File: src/rtl/score_pulse_gen_if.sv
// Hit-event and point-pulse bundle between collision logic and the pulse generator.
// SCORE_DOUBLE_EN adds the DBL strobe qualifier.
interface score_pulse_gen_if #(
  parameter int PEND_W = 6
);
  logic              CLR;
  logic              HIT;
  logic [1:0]        HIT_TYPE;
`ifdef SCORE_DOUBLE_EN
  logic              DBL;
`endif
  logic              P;
  logic              BUSY;
  logic [PEND_W-1:0] PENDING;
  logic              OVF;

`ifdef SCORE_DOUBLE_EN
  modport master (
    output CLR, HIT, HIT_TYPE, DBL,
    input  P, BUSY, PENDING, OVF
  );
  modport slave (
    input  CLR, HIT, HIT_TYPE, DBL,
    output P, BUSY, PENDING, OVF
  );
`else
  modport master (
    output CLR, HIT, HIT_TYPE,
    input  P, BUSY, PENDING, OVF
  );
  modport slave (
    input  CLR, HIT, HIT_TYPE,
    output P, BUSY, PENDING, OVF
  );
`endif
endinterface

File: src/rtl/score_pulse_gen.sv
// Converts hit events into a paced stream of single-cycle point pulses.
// Define SCORE_DOUBLE_EN to enable the DBL (double points) input.
module score_pulse_gen #(
  parameter int         PEND_W    = 6,
  parameter int         PULSE_GAP = 3,
  parameter logic [3:0] PTS0      = 4'd1,
  parameter logic [3:0] PTS1      = 4'd2,
  parameter logic [3:0] PTS2      = 4'd3,
  parameter logic [3:0] PTS3      = 4'd5
) (
  input logic              CLK,
  input logic              RST,
  score_pulse_gen_if.slave bus
);

  typedef enum logic [1:0] {
    IDLE  = 2'd0,
    PULSE = 2'd1,
    GAP   = 2'd2
  } state_e;

  localparam int GW = (PULSE_GAP > 1) ? $clog2(PULSE_GAP) : 1;
  localparam int SW = PEND_W + 1;
  localparam logic [GW-1:0] GAP_LAST = GW'(PULSE_GAP - 1);
  localparam logic [SW-1:0] MAXV = SW'((1 << PEND_W) - 1);

  state_e            state_q, state_d;
  logic [GW-1:0]     cnt_q, cnt_d;
  logic [PEND_W-1:0] pend_q, pend_d;
  logic              ovf_q, ovf_d;

  logic [3:0]        pts;
  logic [4:0]        credit;
  logic [SW-1:0]     dec;
  logic [SW-1:0]     sum;

  always_comb begin
    pts = PTS0;
    unique case (bus.HIT_TYPE)
      2'd0: pts = PTS0;
      2'd1: pts = PTS1;
      2'd2: pts = PTS2;
      2'd3: pts = PTS3;
      default: pts = PTS0;
    endcase
  end

  always_comb begin
    credit = {1'b0, pts};
`ifdef SCORE_DOUBLE_EN
    if (bus.DBL) credit = {pts, 1'b0};
`endif
    if (!bus.HIT) credit = 5'd0;
  end

  // Credit and drain land on the same edge, so no point is lost.
  assign dec = (state_q == PULSE) ? SW'(1) : SW'(0);
  assign sum = {1'b0, pend_q} + SW'(credit) - dec;

  always_comb begin
    state_d = state_q;
    cnt_d   = cnt_q;
    pend_d  = sum[PEND_W-1:0];
    ovf_d   = ovf_q;
    if (sum > MAXV) begin
      pend_d = MAXV[PEND_W-1:0];
      ovf_d  = 1'b1;
    end
    unique case (state_q)
      IDLE: begin
        if (pend_q != '0) state_d = PULSE;
      end
      PULSE: begin
        state_d = GAP;
        cnt_d   = '0;
      end
      GAP: begin
        if (cnt_q == GAP_LAST) begin
          state_d = IDLE;
          cnt_d   = '0;
        end else begin
          cnt_d = cnt_q + GW'(1);
        end
      end
      default: state_d = IDLE;
    endcase
    if (bus.CLR) begin
      state_d = IDLE;
      cnt_d   = '0;
      pend_d  = '0;
      ovf_d   = 1'b0;
    end
  end

  always_ff @(posedge CLK or posedge RST) begin
    if (RST) begin
      state_q <= IDLE;
      cnt_q   <= '0;
      pend_q  <= '0;
      ovf_q   <= 1'b0;
    end else begin
      state_q <= state_d;
      cnt_q   <= cnt_d;
      pend_q  <= pend_d;
      ovf_q   <= ovf_d;
    end
  end

  assign bus.P       = (state_q == PULSE);
  assign bus.BUSY    = (pend_q != '0) || (state_q != IDLE);
  assign bus.PENDING = pend_q;
  assign bus.OVF     = ovf_q;

endmodule
File: src/flat_wrapper.sv
// flat-port wrapper written by rule: the top's interface ports become plain ports
module score_pulse_gen_flat 
#(
  parameter int         PEND_W    = 6,
  parameter int         PULSE_GAP = 3,
  parameter logic [3:0] PTS0      = 4'd1,
  parameter logic [3:0] PTS1      = 4'd2,
  parameter logic [3:0] PTS2      = 4'd3,
  parameter logic [3:0] PTS3      = 4'd5
)
  (CLK, RST, bus_CLR, bus_HIT, bus_HIT_TYPE, bus_P, bus_BUSY, bus_PENDING, bus_OVF);
  score_pulse_gen_if #(.PEND_W(PEND_W)) bus_i ();
  input logic CLK;
  input logic RST;
  input wire logic [$bits(bus_i.CLR)-1:0] bus_CLR;
  input wire logic [$bits(bus_i.HIT)-1:0] bus_HIT;
  input wire logic [$bits(bus_i.HIT_TYPE)-1:0] bus_HIT_TYPE;
  output wire logic [$bits(bus_i.P)-1:0] bus_P;
  output wire logic [$bits(bus_i.BUSY)-1:0] bus_BUSY;
  output wire logic [$bits(bus_i.PENDING)-1:0] bus_PENDING;
  output wire logic [$bits(bus_i.OVF)-1:0] bus_OVF;
  assign bus_i.CLR = bus_CLR;
  assign bus_i.HIT = bus_HIT;
  assign bus_i.HIT_TYPE = bus_HIT_TYPE;
  assign bus_P = bus_i.P;
  assign bus_BUSY = bus_i.BUSY;
  assign bus_PENDING = bus_i.PENDING;
  assign bus_OVF = bus_i.OVF;
  score_pulse_gen #(.PEND_W(PEND_W), .PULSE_GAP(PULSE_GAP), .PTS0(PTS0), .PTS1(PTS1), .PTS2(PTS2), .PTS3(PTS3)) u_core (.CLK(CLK), .RST(RST), .bus(bus_i));
endmodule
File: config.mk
export PLATFORM = asap7
export DESIGN_NAME = score_pulse_gen_flat
export DESIGN_NICKNAME = d
export VERILOG_FILES = /design/src/rtl/score_pulse_gen_if.sv /design/src/rtl/score_pulse_gen.sv /design/src/flat_wrapper.sv
export SDC_FILE = /design/constraint.sdc
export NUM_CORES = 1
export LEC_CHECK = 0
export ABC_AREA = 0
export BUFFER_PORTS_ARGS = -buffer_cell BUFx4_ASAP7_75t_R
export CORE_ASPECT_RATIO = 0.5
export CORE_MARGIN = 1
export CORE_UTILIZATION = 30
export CORNER = BC
export DETAILED_ROUTE_END_ITERATION = 6
export SLEW_MARGIN = 20
export SYNTH_ARGS = -nofsm -noshare
export SYNTH_HDL_FRONTEND = slang
export SYNTH_SLANG_ARGS = --single-unit
File: constraint.sdc
# times in ps, capacitances in fF
create_clock -name CLK -period 298 [get_ports CLK]
set_input_delay 14.9 -clock CLK [delete_from_list [all_inputs] [get_ports CLK]]
set_output_delay 14.9 -clock CLK [all_outputs]
set_load 0.5 [all_outputs]
==> results of run 1 <==
[critical path: cells and delay by family (launching register included)]
kind / cells / cell delay [ps]
and+or+nand+nor: 2 / 31
xor gates and xnor gates: 1 / 24
AOI/OAI and AO/OA: 3 / 63
adders and majority gates: 1 / 30
buffers and inverters: 1 / 23
DFF: 1 / 51
[routing by layer]
metal | part of all wire | wire length, microns
M3 | 0.45 | 131
M4 | 0.059 | 17
M7 | 0 | 0
M2 | 0.44 | 126
M5 | 0.048 | 14
M6 | 0 | 0
[cells by family (layout without fill, tap and decap cells)]
logic type	Yosys count	count (layout)
compound gates	39	39
xor+xnor	8	8
fa+ha+maj	1	1
buf+inv	27	37
flops	11	11
other cells	1	11
simple gates	39	39
[power breakdown]
part / switching (mW) / internal [mW]
Combinational: 0.158 / 0.203
Sequential: 0.0470 / 0.0812
Clock: 0.0180 / 0.0178
[state kept, by name (all words and copies together), names as in the netlist]
signal,count
u_core.bus.OVF,1
u_core.bus.PENDING,6
u_core.cnt_q,2
u_core.state_q,2
[synth_stat cells, types with 2 or more instances]
master	number
AO32x1	3
AOI211x1	2
XNOR2x2	6
NOR2x1	5
INVx1	17
DFFASRHQNx1	11
AND4x1	4
OA21x2	7
AND3x1	5
OAI21x1	3
BUFx6f	3
OR3x1	4
AND2x2	10
AO211x2	2
BUFx2	4
OA211x2	6
OR4x1	2
AO21x1	7
AOI21x1	9
NAND2x1	6
[worst paths after layout]
| path | start | end | slack, ps |
|---|---|---|---|
| worst min register to register | u_core.bus.OVF | u_core.bus.OVF | 40 |
| worst max register to register | u_core.state_q[0] | u_core.bus.OVF | 60 |
| worst max-delay path | u_core.state_q[0] | u_core.bus.OVF | 60 |
| min in group CLK | bus_CLR | u_core.bus.PENDING[0] | 11 |
| worst min-delay path | RST | u_core.bus.OVF | 4 |
| max in group asynchronous | RST | u_core.bus.PENDING[1] | 281 |
[layout make-up]
type,instances,share of cell area
inverters,18,0.0440
tie cells,11,0.0264
multi-input cells,87,0.545
well taps,36,0.0576
repair buffers,15,0.0823
flip-flops and latches,11,0.229
clock buffers,4,0.0160
[cell usage in the layout, fill, tap and decap left out, types with 6 or more instances in the layout]
master	Yosys	routed
AND2x2	10	10
AO21x1	7	7
AOI21x1	9	9
BUFx4	0	14
DFFASRHQNx1	11	11
INVx1	17	17
NAND2x1	6	6
OA211x2	6	6
OA21x2	7	7
TIEHIx1	1	11
XNOR2x2	6	6
[through the flow]
step / power, mW / setup WS [ps]
finish: 0.526 / 59.8
global placement: 0.489 / 68.6
global route: 0.548 / 51.4
floorplan: 0.444 / 70.3
detailed placement: 0.492 / 64.7
CTS: 0.527 / 61.3
[what timing repair did]
| action | 4_1_cts | 5_1_grt |
|---|---|---|
| endpoints found under the hold margin | 4 | 0 |
| hold buffers | 1 | 0 |
| setup buffers | 0 | 0 |
==> results.json, run 1 <==
{
  "die_w_microns": 12.3,
  "synthTopCellsByArea": "DFFASRHQNx1 26%, AOI21x1 6.6%, XNOR2x2 6.1%",
  "gr-usage-m3": 0.0792,
  "grt_overflow": 0,
  "yosys.area.top_type": "DFFASRHQNx1",
  "syn_avg_cell_area_sq_um": 0.126,
  "slew_headroom": 0.683,
  "p_leak_nw": 9.70,
  "start_kind": "flop",
  "path_clk_slew_ps": 15,
  "cp_common_cell": "AOI21x1",
  "post-route-cell-area_sq_um": 18.2,
  "status": "complete, no violations",
  "tightest_slew_ps": 101,
  "powerDensity_nw_per_um2": 28800,
  "rsz0062_at_grt": "false",
  "fin_crit_sh": 0.799,
  "cp_slowest_cell": "DFFASRHQNx1",
  "ios": 15,
  "yosysSeqAreaShare": 0.262,
  "synth-xor-area-share": 0.0817,
  "synth_top_area_frac": 0.262,
  "yosys.area_share.adder": 0.0128,
  "drtIter0Drc": 45,
  "layout.cells.non_filler": 182,
  "path_max_fanout": 6,
  "root_buffer": "BUFx2",
  "fin_crit_ps": 238,
  "async_flop_share": 1.00,
  "fp-row-count": 18,
  "finalSetupViolCount": 0,
  "area_delta_synth_final_pct": 14.8,
  "yosys_warnings": 1,
  "required_ps": 313,
  "drive_above_1_share": 0.363,
  "fin_nets": 154,
  "die-area_sq_um": 87.9,
  "synth_compound_area_frac": 0.289,
  "clock.fmax_ghz": 4.20,
  "r2r_cells": 8,
  "cap_viol_max_count": 0,
  "dp_hpwl_microns": 236,
  "grt_use_m4": 0.00365,
  "criticalPathCategory": "flop to flop",
  "cts_buffer_depth": 2,
  "grt_pass1_vias": 1068,
  "hold_class": "input port to async pin",
  "cts_tree": "done",
  "vias": 1143,
  "ant_nets": 0,
  "fin_setup_tns_ps": 0,
  "track_usage": 0.0431,
  "grt_busiest_layer": "M2",
  "synth_flop_cell": "DFFASRHQNx1",
  "drc": 0,
  "grt_max_degree": 16,
  "diodes": 0,
  "gp_congestion": 0.531,
  "multiInputGateArea_sq_um": 9.94,
  "arrival_ps": 254,
  "synth.distinct_cells": 30,
  "synth_comb_area_leader": "compound AO/OA/AOI/OAI gates",
  "seq_area_sq_um": 4.17,
  "numCtsBuffers": 3,
  "clock-sinks": 11,
  "viasPerCell": 6.28,
  "synth_area_sq_um": 15.9,
  "clock_skew_ps": 1.89,
  "wirelength_microns": 289,
  "synth_seq_cells": 11,
  "post_cts_resized": 0,
  "critPathMaxStageDelay_ps": 51,
  "core-area_sq_um": 49.9,
  "htree_levels": 1,
  "synthSimpleGateAreaFrac": 0.242,
  "worstSkewPairLatency_ps": 29,
  "hold_ws_ps": 4.22,
  "hold_viol_final": 0,
  "m2_usage": 0.105,
  "grt_pass1_wl_microns": 487,
  "vdd_drop_max_v": 0.00621,
  "port-buffer-count": 14,
  "wl_per_cell_microns": 1.59,
  "end_kind": "flop",
  "slew_viol_final": 0,
  "placed_area_sq_um": 17.9,
  "dp_cells": 177,
  "start_util": 0.319,
  "post-route-util": 0.366,
  "crit_chain": "INVx1, AND2x2, XNOR2x2, NAND2x1, FAx1, AOI21x1, OA21x2, AOI21x1",
  "fp.dieH_microns": 7.15,
  "syn_inst": 126,
  "drt-pass1-iter-count": 2,
  "fill_cells": 252
}
Note: power is estimated with default switching activity, not from simulation.
==> run 2: changes to the inputs <==
- ABC_AREA: 0 -> 1
- clock period: 298 -> 205 ps (I/O delays scaled with it)
==> results.json, run 2 <==
{
  "port-buffer-count": 14,
  "start_util": 0.321,
  "placed_area_sq_um": 17.1,
  "violations": "setup timing",
  "place_worst_setup_slack_ps": -18.8,
  "fin_crit_ps": 225,
  "fin_setup_tns_ps": -138,
  "drive_above_1_share": 0.403,
  "finalSetupViolCount": 7,
  "status": "finished, violations left",
  "final_cell_mix": "22 x BUFx3, 20 x INVx1, 14 x BUFx4",
  "cts_buffer_depth": 2,
  "p_sw_uw": 335,
  "grt_pass1_wl_microns": 373,
  "gp_congestion": 0.510,
  "largest_reg_flops": 6,
  "track_usage": 0.0400,
  "m2_usage": 0.0880,
  "synth_common_cells": "22 x INVx1, 12 x AOI21x1, 11 x DFFASRHQNx1",
  "fin_crit_sh": 1.10,
  "wl_per_cell_microns": 1.17,
  "p_seq_frac": 0.185,
  "async_flop_share": 1.00,
  "required_ps": 231,
  "drtIter0Drc": 6,
  "grt_use_m4": 0.00829,
  "layout_commonest_cell": "BUFx3",
  "fp.dieH_microns": 6.60,
  "drc": 0,
  "wirelength_microns": 212,
  "powerDensity_nw_per_um2": 46400,
  "hold_class": "input port to flop",
  "rsz0062_at_grt": "true",
  "core-area_sq_um": 39.4,
  "numCtsBuffers": 3,
  "grt_pass1_vias": 908,
  "p_comb_frac": 0.718,
  "p_int_uw": 505,
  "post_cts_resized": 0,
  "dp_hpwl_microns": 177,
  "area_delta_synth_final_pct": 42.8,
  "layout.cells.non_filler": 181,
  "grt_overflow": 0,
  "htree_levels": 1,
  "synth_seq_cells": 11,
  "diodes": 0,
  "grt_busiest_layer": "M2",
  "clock_skew_ps": 1.86,
  "slew_viol_final": 0,
  "synth.distinct_cells": 24,
  "clock-sinks": 11,
  "path_clk_slew_ps": 16,
  "tightest_slew_ps": 68.5,
  "end_kind": "flop",
  "arrival_ps": 251,
  "drt-pass1-iter-count": 2,
  "root_buffer": "BUFx2",
  "yosys.area.top_type": "DFFASRHQNx1",
  "yosysMostFrequentCell": "INVx1",
  "die_w_microns": 11.2,
  "clkPwrFrac": 0.097,
  "cts_tree": "done",
  "die-area_sq_um": 73.8,
  "hold_viol_final": 0,
  "synth_flop_cell": "DFFASRHQNx1",
  "fin_nets": 157,
  "dp_cells": 170,
  "grt_max_degree": 12,
  "path_max_fanout": 7,
  "cap_viol_max_count": 0,
  "synth_top_area_frac": 0.329,
  "post-route-util": 0.459,
  "synth_area_sq_um": 12.7,
  "yosys_warnings": 1,
  "syn_inst": 97,
  "switching_share": 0.399,
  "worst_slack_ps": -20.3,
  "start_kind": "flop",
  "fill_cells": 198,
  "fp-row-count": 16,
  "clock.fmax_ghz": 4.44,
  "yosysSeqAreaShare": 0.329,
  "ios": 15,
  "vias": 917,
  "ant_nets": 0,
  "vdd_drop_max_v": 0.00706,
  "syn_avg_cell_area_sq_um": 0.131,
  "worstSkewPairLatency_ps": 30,
  "criticalPathCategory": "flop to flop",
  "gr-usage-m3": 0.0769,
  "p_leak_nw": 10.4,
  "slew_headroom": 0.786,
  "viasPerCell": 5.07,
  "synthTopCellsByArea": "DFFASRHQNx1 33%, AOI21x1 11%, INVx1 7.6%",
  "post-route-cell-area_sq_um": 18.1
}
run 2: cell type report:
type                            count  area (sq um)  area share
Inverter                           23          1.05      0.0580
Clock buffer                        4         0.452      0.0250
Sequential cell                    11          4.17       0.230
Tap cell                           32         0.933      0.0516
Multi-Input combinational cell     61          7.36       0.407
Timing Repair Buffer               39          3.65       0.201
Tie cell                           11         0.481      0.0266
run 2: kinds of logic (layout without fill, tap and decap cells):
logic type / after synthesis / after routing / share of synthesized area
other cells: 1 / 11 / 0.00345
xor+xnor: 11 / 11 / 0.142
simple gates: 28 / 28 / 0.235
flops: 11 / 11 / 0.329
fa+ha+maj: 1 / 1 / 0.0161
compound gates: 21 / 21 / 0.189
buf+inv: 24 / 66 / 0.0863
run 2: power groups by stage:
stage / clock network, mW / registers (mW) / logic (mW)
after floorplan: 0 / 0.156 / 0.408
after global placement: 0 / 0.157 / 0.578
after detailed placement: 0 / 0.157 / 0.579
after CTS: 0.0821 / 0.155 / 0.597
after global routing: 0.0856 / 0.157 / 0.630
final: 0.0815 / 0.155 / 0.603
run 2: timing repair:
action / 4_1_cts / 5_1_grt
endpoints found under the setup margin: 7 / 7
hold buffers: 2 / 0
pin swaps: 3 / 0
cloned: 0 / 0
setup buffers: 3 / 2
hold endpoints to repair: 19 / 0
run 2: path summary, 6_finish.rpt:
kind | from | endpoint | slack [ps] | depth (start not counted)
worst max-delay path | u_core.state_q[1] | u_core.bus.OVF | -20 | 14
worst min-delay path | bus_CLR | u_core.state_q[1] | 7 | 3
worst max register to register | u_core.state_q[1] | u_core.bus.OVF | -20 | 14
worst min register to register | u_core.bus.OVF | u_core.bus.OVF | 40 | 1
max in group asynchronous | RST | u_core.state_q[0] | 181 | 3
min in group asynchronous | RST | u_core.bus.OVF | 9 | 3
run 2: worst max-delay path: stages, from the launching register on:
cell	delay (ps)
DFFASRHQNx1	46
INVx2	10
NOR2x1	11
NAND2x1	15
INVx2	7
OR2x2	18
NAND2x1	10
FAx1	18
INVx1	15
NOR2x2	11
OAI21x1	15
INVx2	7
AOI21x1	10
BUFx6f	17
AOI21x1	7
run 2: per-layer routing:
layer,vias to the layer above,routed length (microns)
M1,387,-
M2,477,90
M3,35,100
M4,18,6
M5,0,15
M6,0,0
M7,-,0
run 2: metrics by stage:
step	hold WS (ps)	total power, mW
after floorplan	9.83	0.565
after global placement	29.9	0.735
after detailed placement	30.1	0.736
after CTS	7.58	0.834
after global routing	7.32	0.873
final	7.40	0.840
==> run 3: changes to the inputs <==
- MAX_ROUTING_LAYER: unset -> M5
==> results.json, run 3 (same netlist as run 2, synthesis figures left out) <==
{
  "tightest_slew_ps": 67.5,
  "grt_pass1_wl_microns": 379,
  "drive_above_1_share": 0.395,
  "end_kind": "flop",
  "worst_slack_ps": -20.1,
  "slew_viol_final": 0,
  "powerDensity_nw_per_um2": 45400,
  "wl_m2_microns": 88,
  "status": "finished, violations left",
  "numCtsBuffers": 3,
  "start_util": 0.321,
  "gp_congestion": 0.519,
  "clock_skew_ps": 1.81,
  "finalSetupViolCount": 7,
  "viasPerCell": 5.12,
  "placed_area_sq_um": 16.9,
  "diodes": 0,
  "fill_cells": 206,
  "fin_total_pwr_uw": 807,
  "wl_m3_microns": 105,
  "violations": "setup timing",
  "core-area_sq_um": 39.4,
  "largest_reg_flops": 6,
  "wirelength_microns": 213,
  "root_buffer": "BUFx2",
  "slew_headroom": 0.789,
  "fin_crit_ps": 225,
  "clock-sinks": 11,
  "fin_crit_sh": 1.10,
  "clock.fmax_ghz": 4.44,
  "fp-row-count": 16,
  "criticalPathCategory": "flop to flop",
  "grt_overflow": 0,
  "ios": 15,
  "dp_hpwl_microns": 186,
  "arrival_ps": 241,
  "htree_levels": 1,
  "hold_class": "input port to flop",
  "rsz0062_at_grt": "true",
  "drt-pass1-iter-count": 2,
  "required_ps": 221,
  "vias": 916,
  "grt_pass1_vias": 918,
  "post-route-util": 0.450,
  "drtIter0Drc": 13,
  "post_cts_resized": 0,
  "area_delta_synth_final_pct": 40.2,
  "path_max_fanout": 7,
  "path_clk_slew_ps": 16,
  "start_kind": "flop",
  "port-buffer-count": 14,
  "hold_ws_ps": 7.27,
  "cts_tree": "done",
  "cap_viol_max_count": 0,
  "fp.dieH_microns": 6.60,
  "dr_wl_m4_microns": 7,
  "vdd_drop_max_v": 0.00739,
  "drc": 0,
  "track_usage": 0.0536,
  "worstSkewPairLatency_ps": 30,
  "grt_max_degree": 12,
  "layout.cells.non_filler": 179,
  "p_leak_nw": 10.1,
  "final_cell_mix": "20 x INVx1, 20 x BUFx3, 14 x BUFx4",
  "fin_nets": 155,
  "die_w_microns": 11.2,
  "dp_cells": 168,
  "wl_per_cell_microns": 1.19,
  "post-route-cell-area_sq_um": 17.8,
  "cts_buffer_depth": 2,
  "hold_viol_final": 0,
  "ant_nets": 0,
  "die-area_sq_um": 73.8
}
run 3: cell count changes in the layout (fill, tap and decap cells not counted), sizes merged:
cell	before	now
BUF	43	41
run 3: routing by layer:
layer | GRT usage | vias up | part of all wire
M1 | - | 383 | -
M2 | 0.0912 | 481 | 0.41
M3 | 0.0782 | 34 | 0.49
M4 | 0.00663 | 18 | 0.033
M5 | 0.0259 | 0 | 0.056
M6 | - | 0 | 0
M7 | - | - | 0
run 3: path summary, 6_finish.rpt:
| path | startpoint | to | slack, ps | cells after the start |
|---|---|---|---|---|
| min in group asynchronous | RST | u_core.state_q[1] | 11 | 3 |
| max in group asynchronous | RST | u_core.bus.PENDING[4] | 182 | 3 |
| worst max register to register | u_core.state_q[1] | u_core.bus.PENDING[5] | -20 | 13 |
| worst max-delay path | u_core.state_q[1] | u_core.bus.PENDING[5] | -20 | 13 |
| worst min-delay path | bus_CLR | u_core.state_q[1] | 7 | 3 |
| worst min register to register | u_core.bus.OVF | u_core.bus.OVF | 40 | 1 |
run 3: stage by stage:
step                      setup slack, ps  TNS (ps)
after floorplan                     -33.7      -236
after global placement              -19.0      -131
after detailed placement            -22.6      -154
after CTS                           -20.1      -134
after global routing                -29.1      -195
final                               -20.1      -136
run 3: area by class of cell:
class / count / area, sq um / share of cell area
Tie cell: 11 / 0.481 / 0.0271
Tap cell: 32 / 0.933 / 0.0525
Inverter: 23 / 1.05 / 0.0591
Multi-Input combinational cell: 61 / 7.36 / 0.415
Timing Repair Buffer: 37 / 3.47 / 0.195
Sequential cell: 11 / 4.17 / 0.235
Clock buffer: 4 / 0.292 / 0.0164
run 3: repair_timing:
| item | 4_1_cts | 5_1_grt |
|---|---|---|
| endpoints found under the setup margin | 7 | 7 |
| endpoints found under the hold margin | 19 | 0 |
| setup buffers | 3 | 2 |
| cloned | 0 | 0 |
| hold buffers | 2 | 0 |
| pin swaps | 3 | 0 |
run 3: report_power, final:
part | internal [mW] | switching [mW]
Combinational | 0.329 | 0.269
Clock | 0.0259 | 0.0274
Sequential | 0.119 | 0.0361
Total | 0.474 | 0.333
run 3: worst max-delay path: stages (launching register included):
cell and delay (ps):
DFFASRHQNx1 47, INVx2 10, NOR2x1 11, NAND2x1 15, INVx2 7, OR2x2 18
NAND2x1 11, FAx1 19, INVx1 15, NOR2x2 11, NOR3x1 12, AOI21x1 10
BUFx6f 16, AOI21x1 9
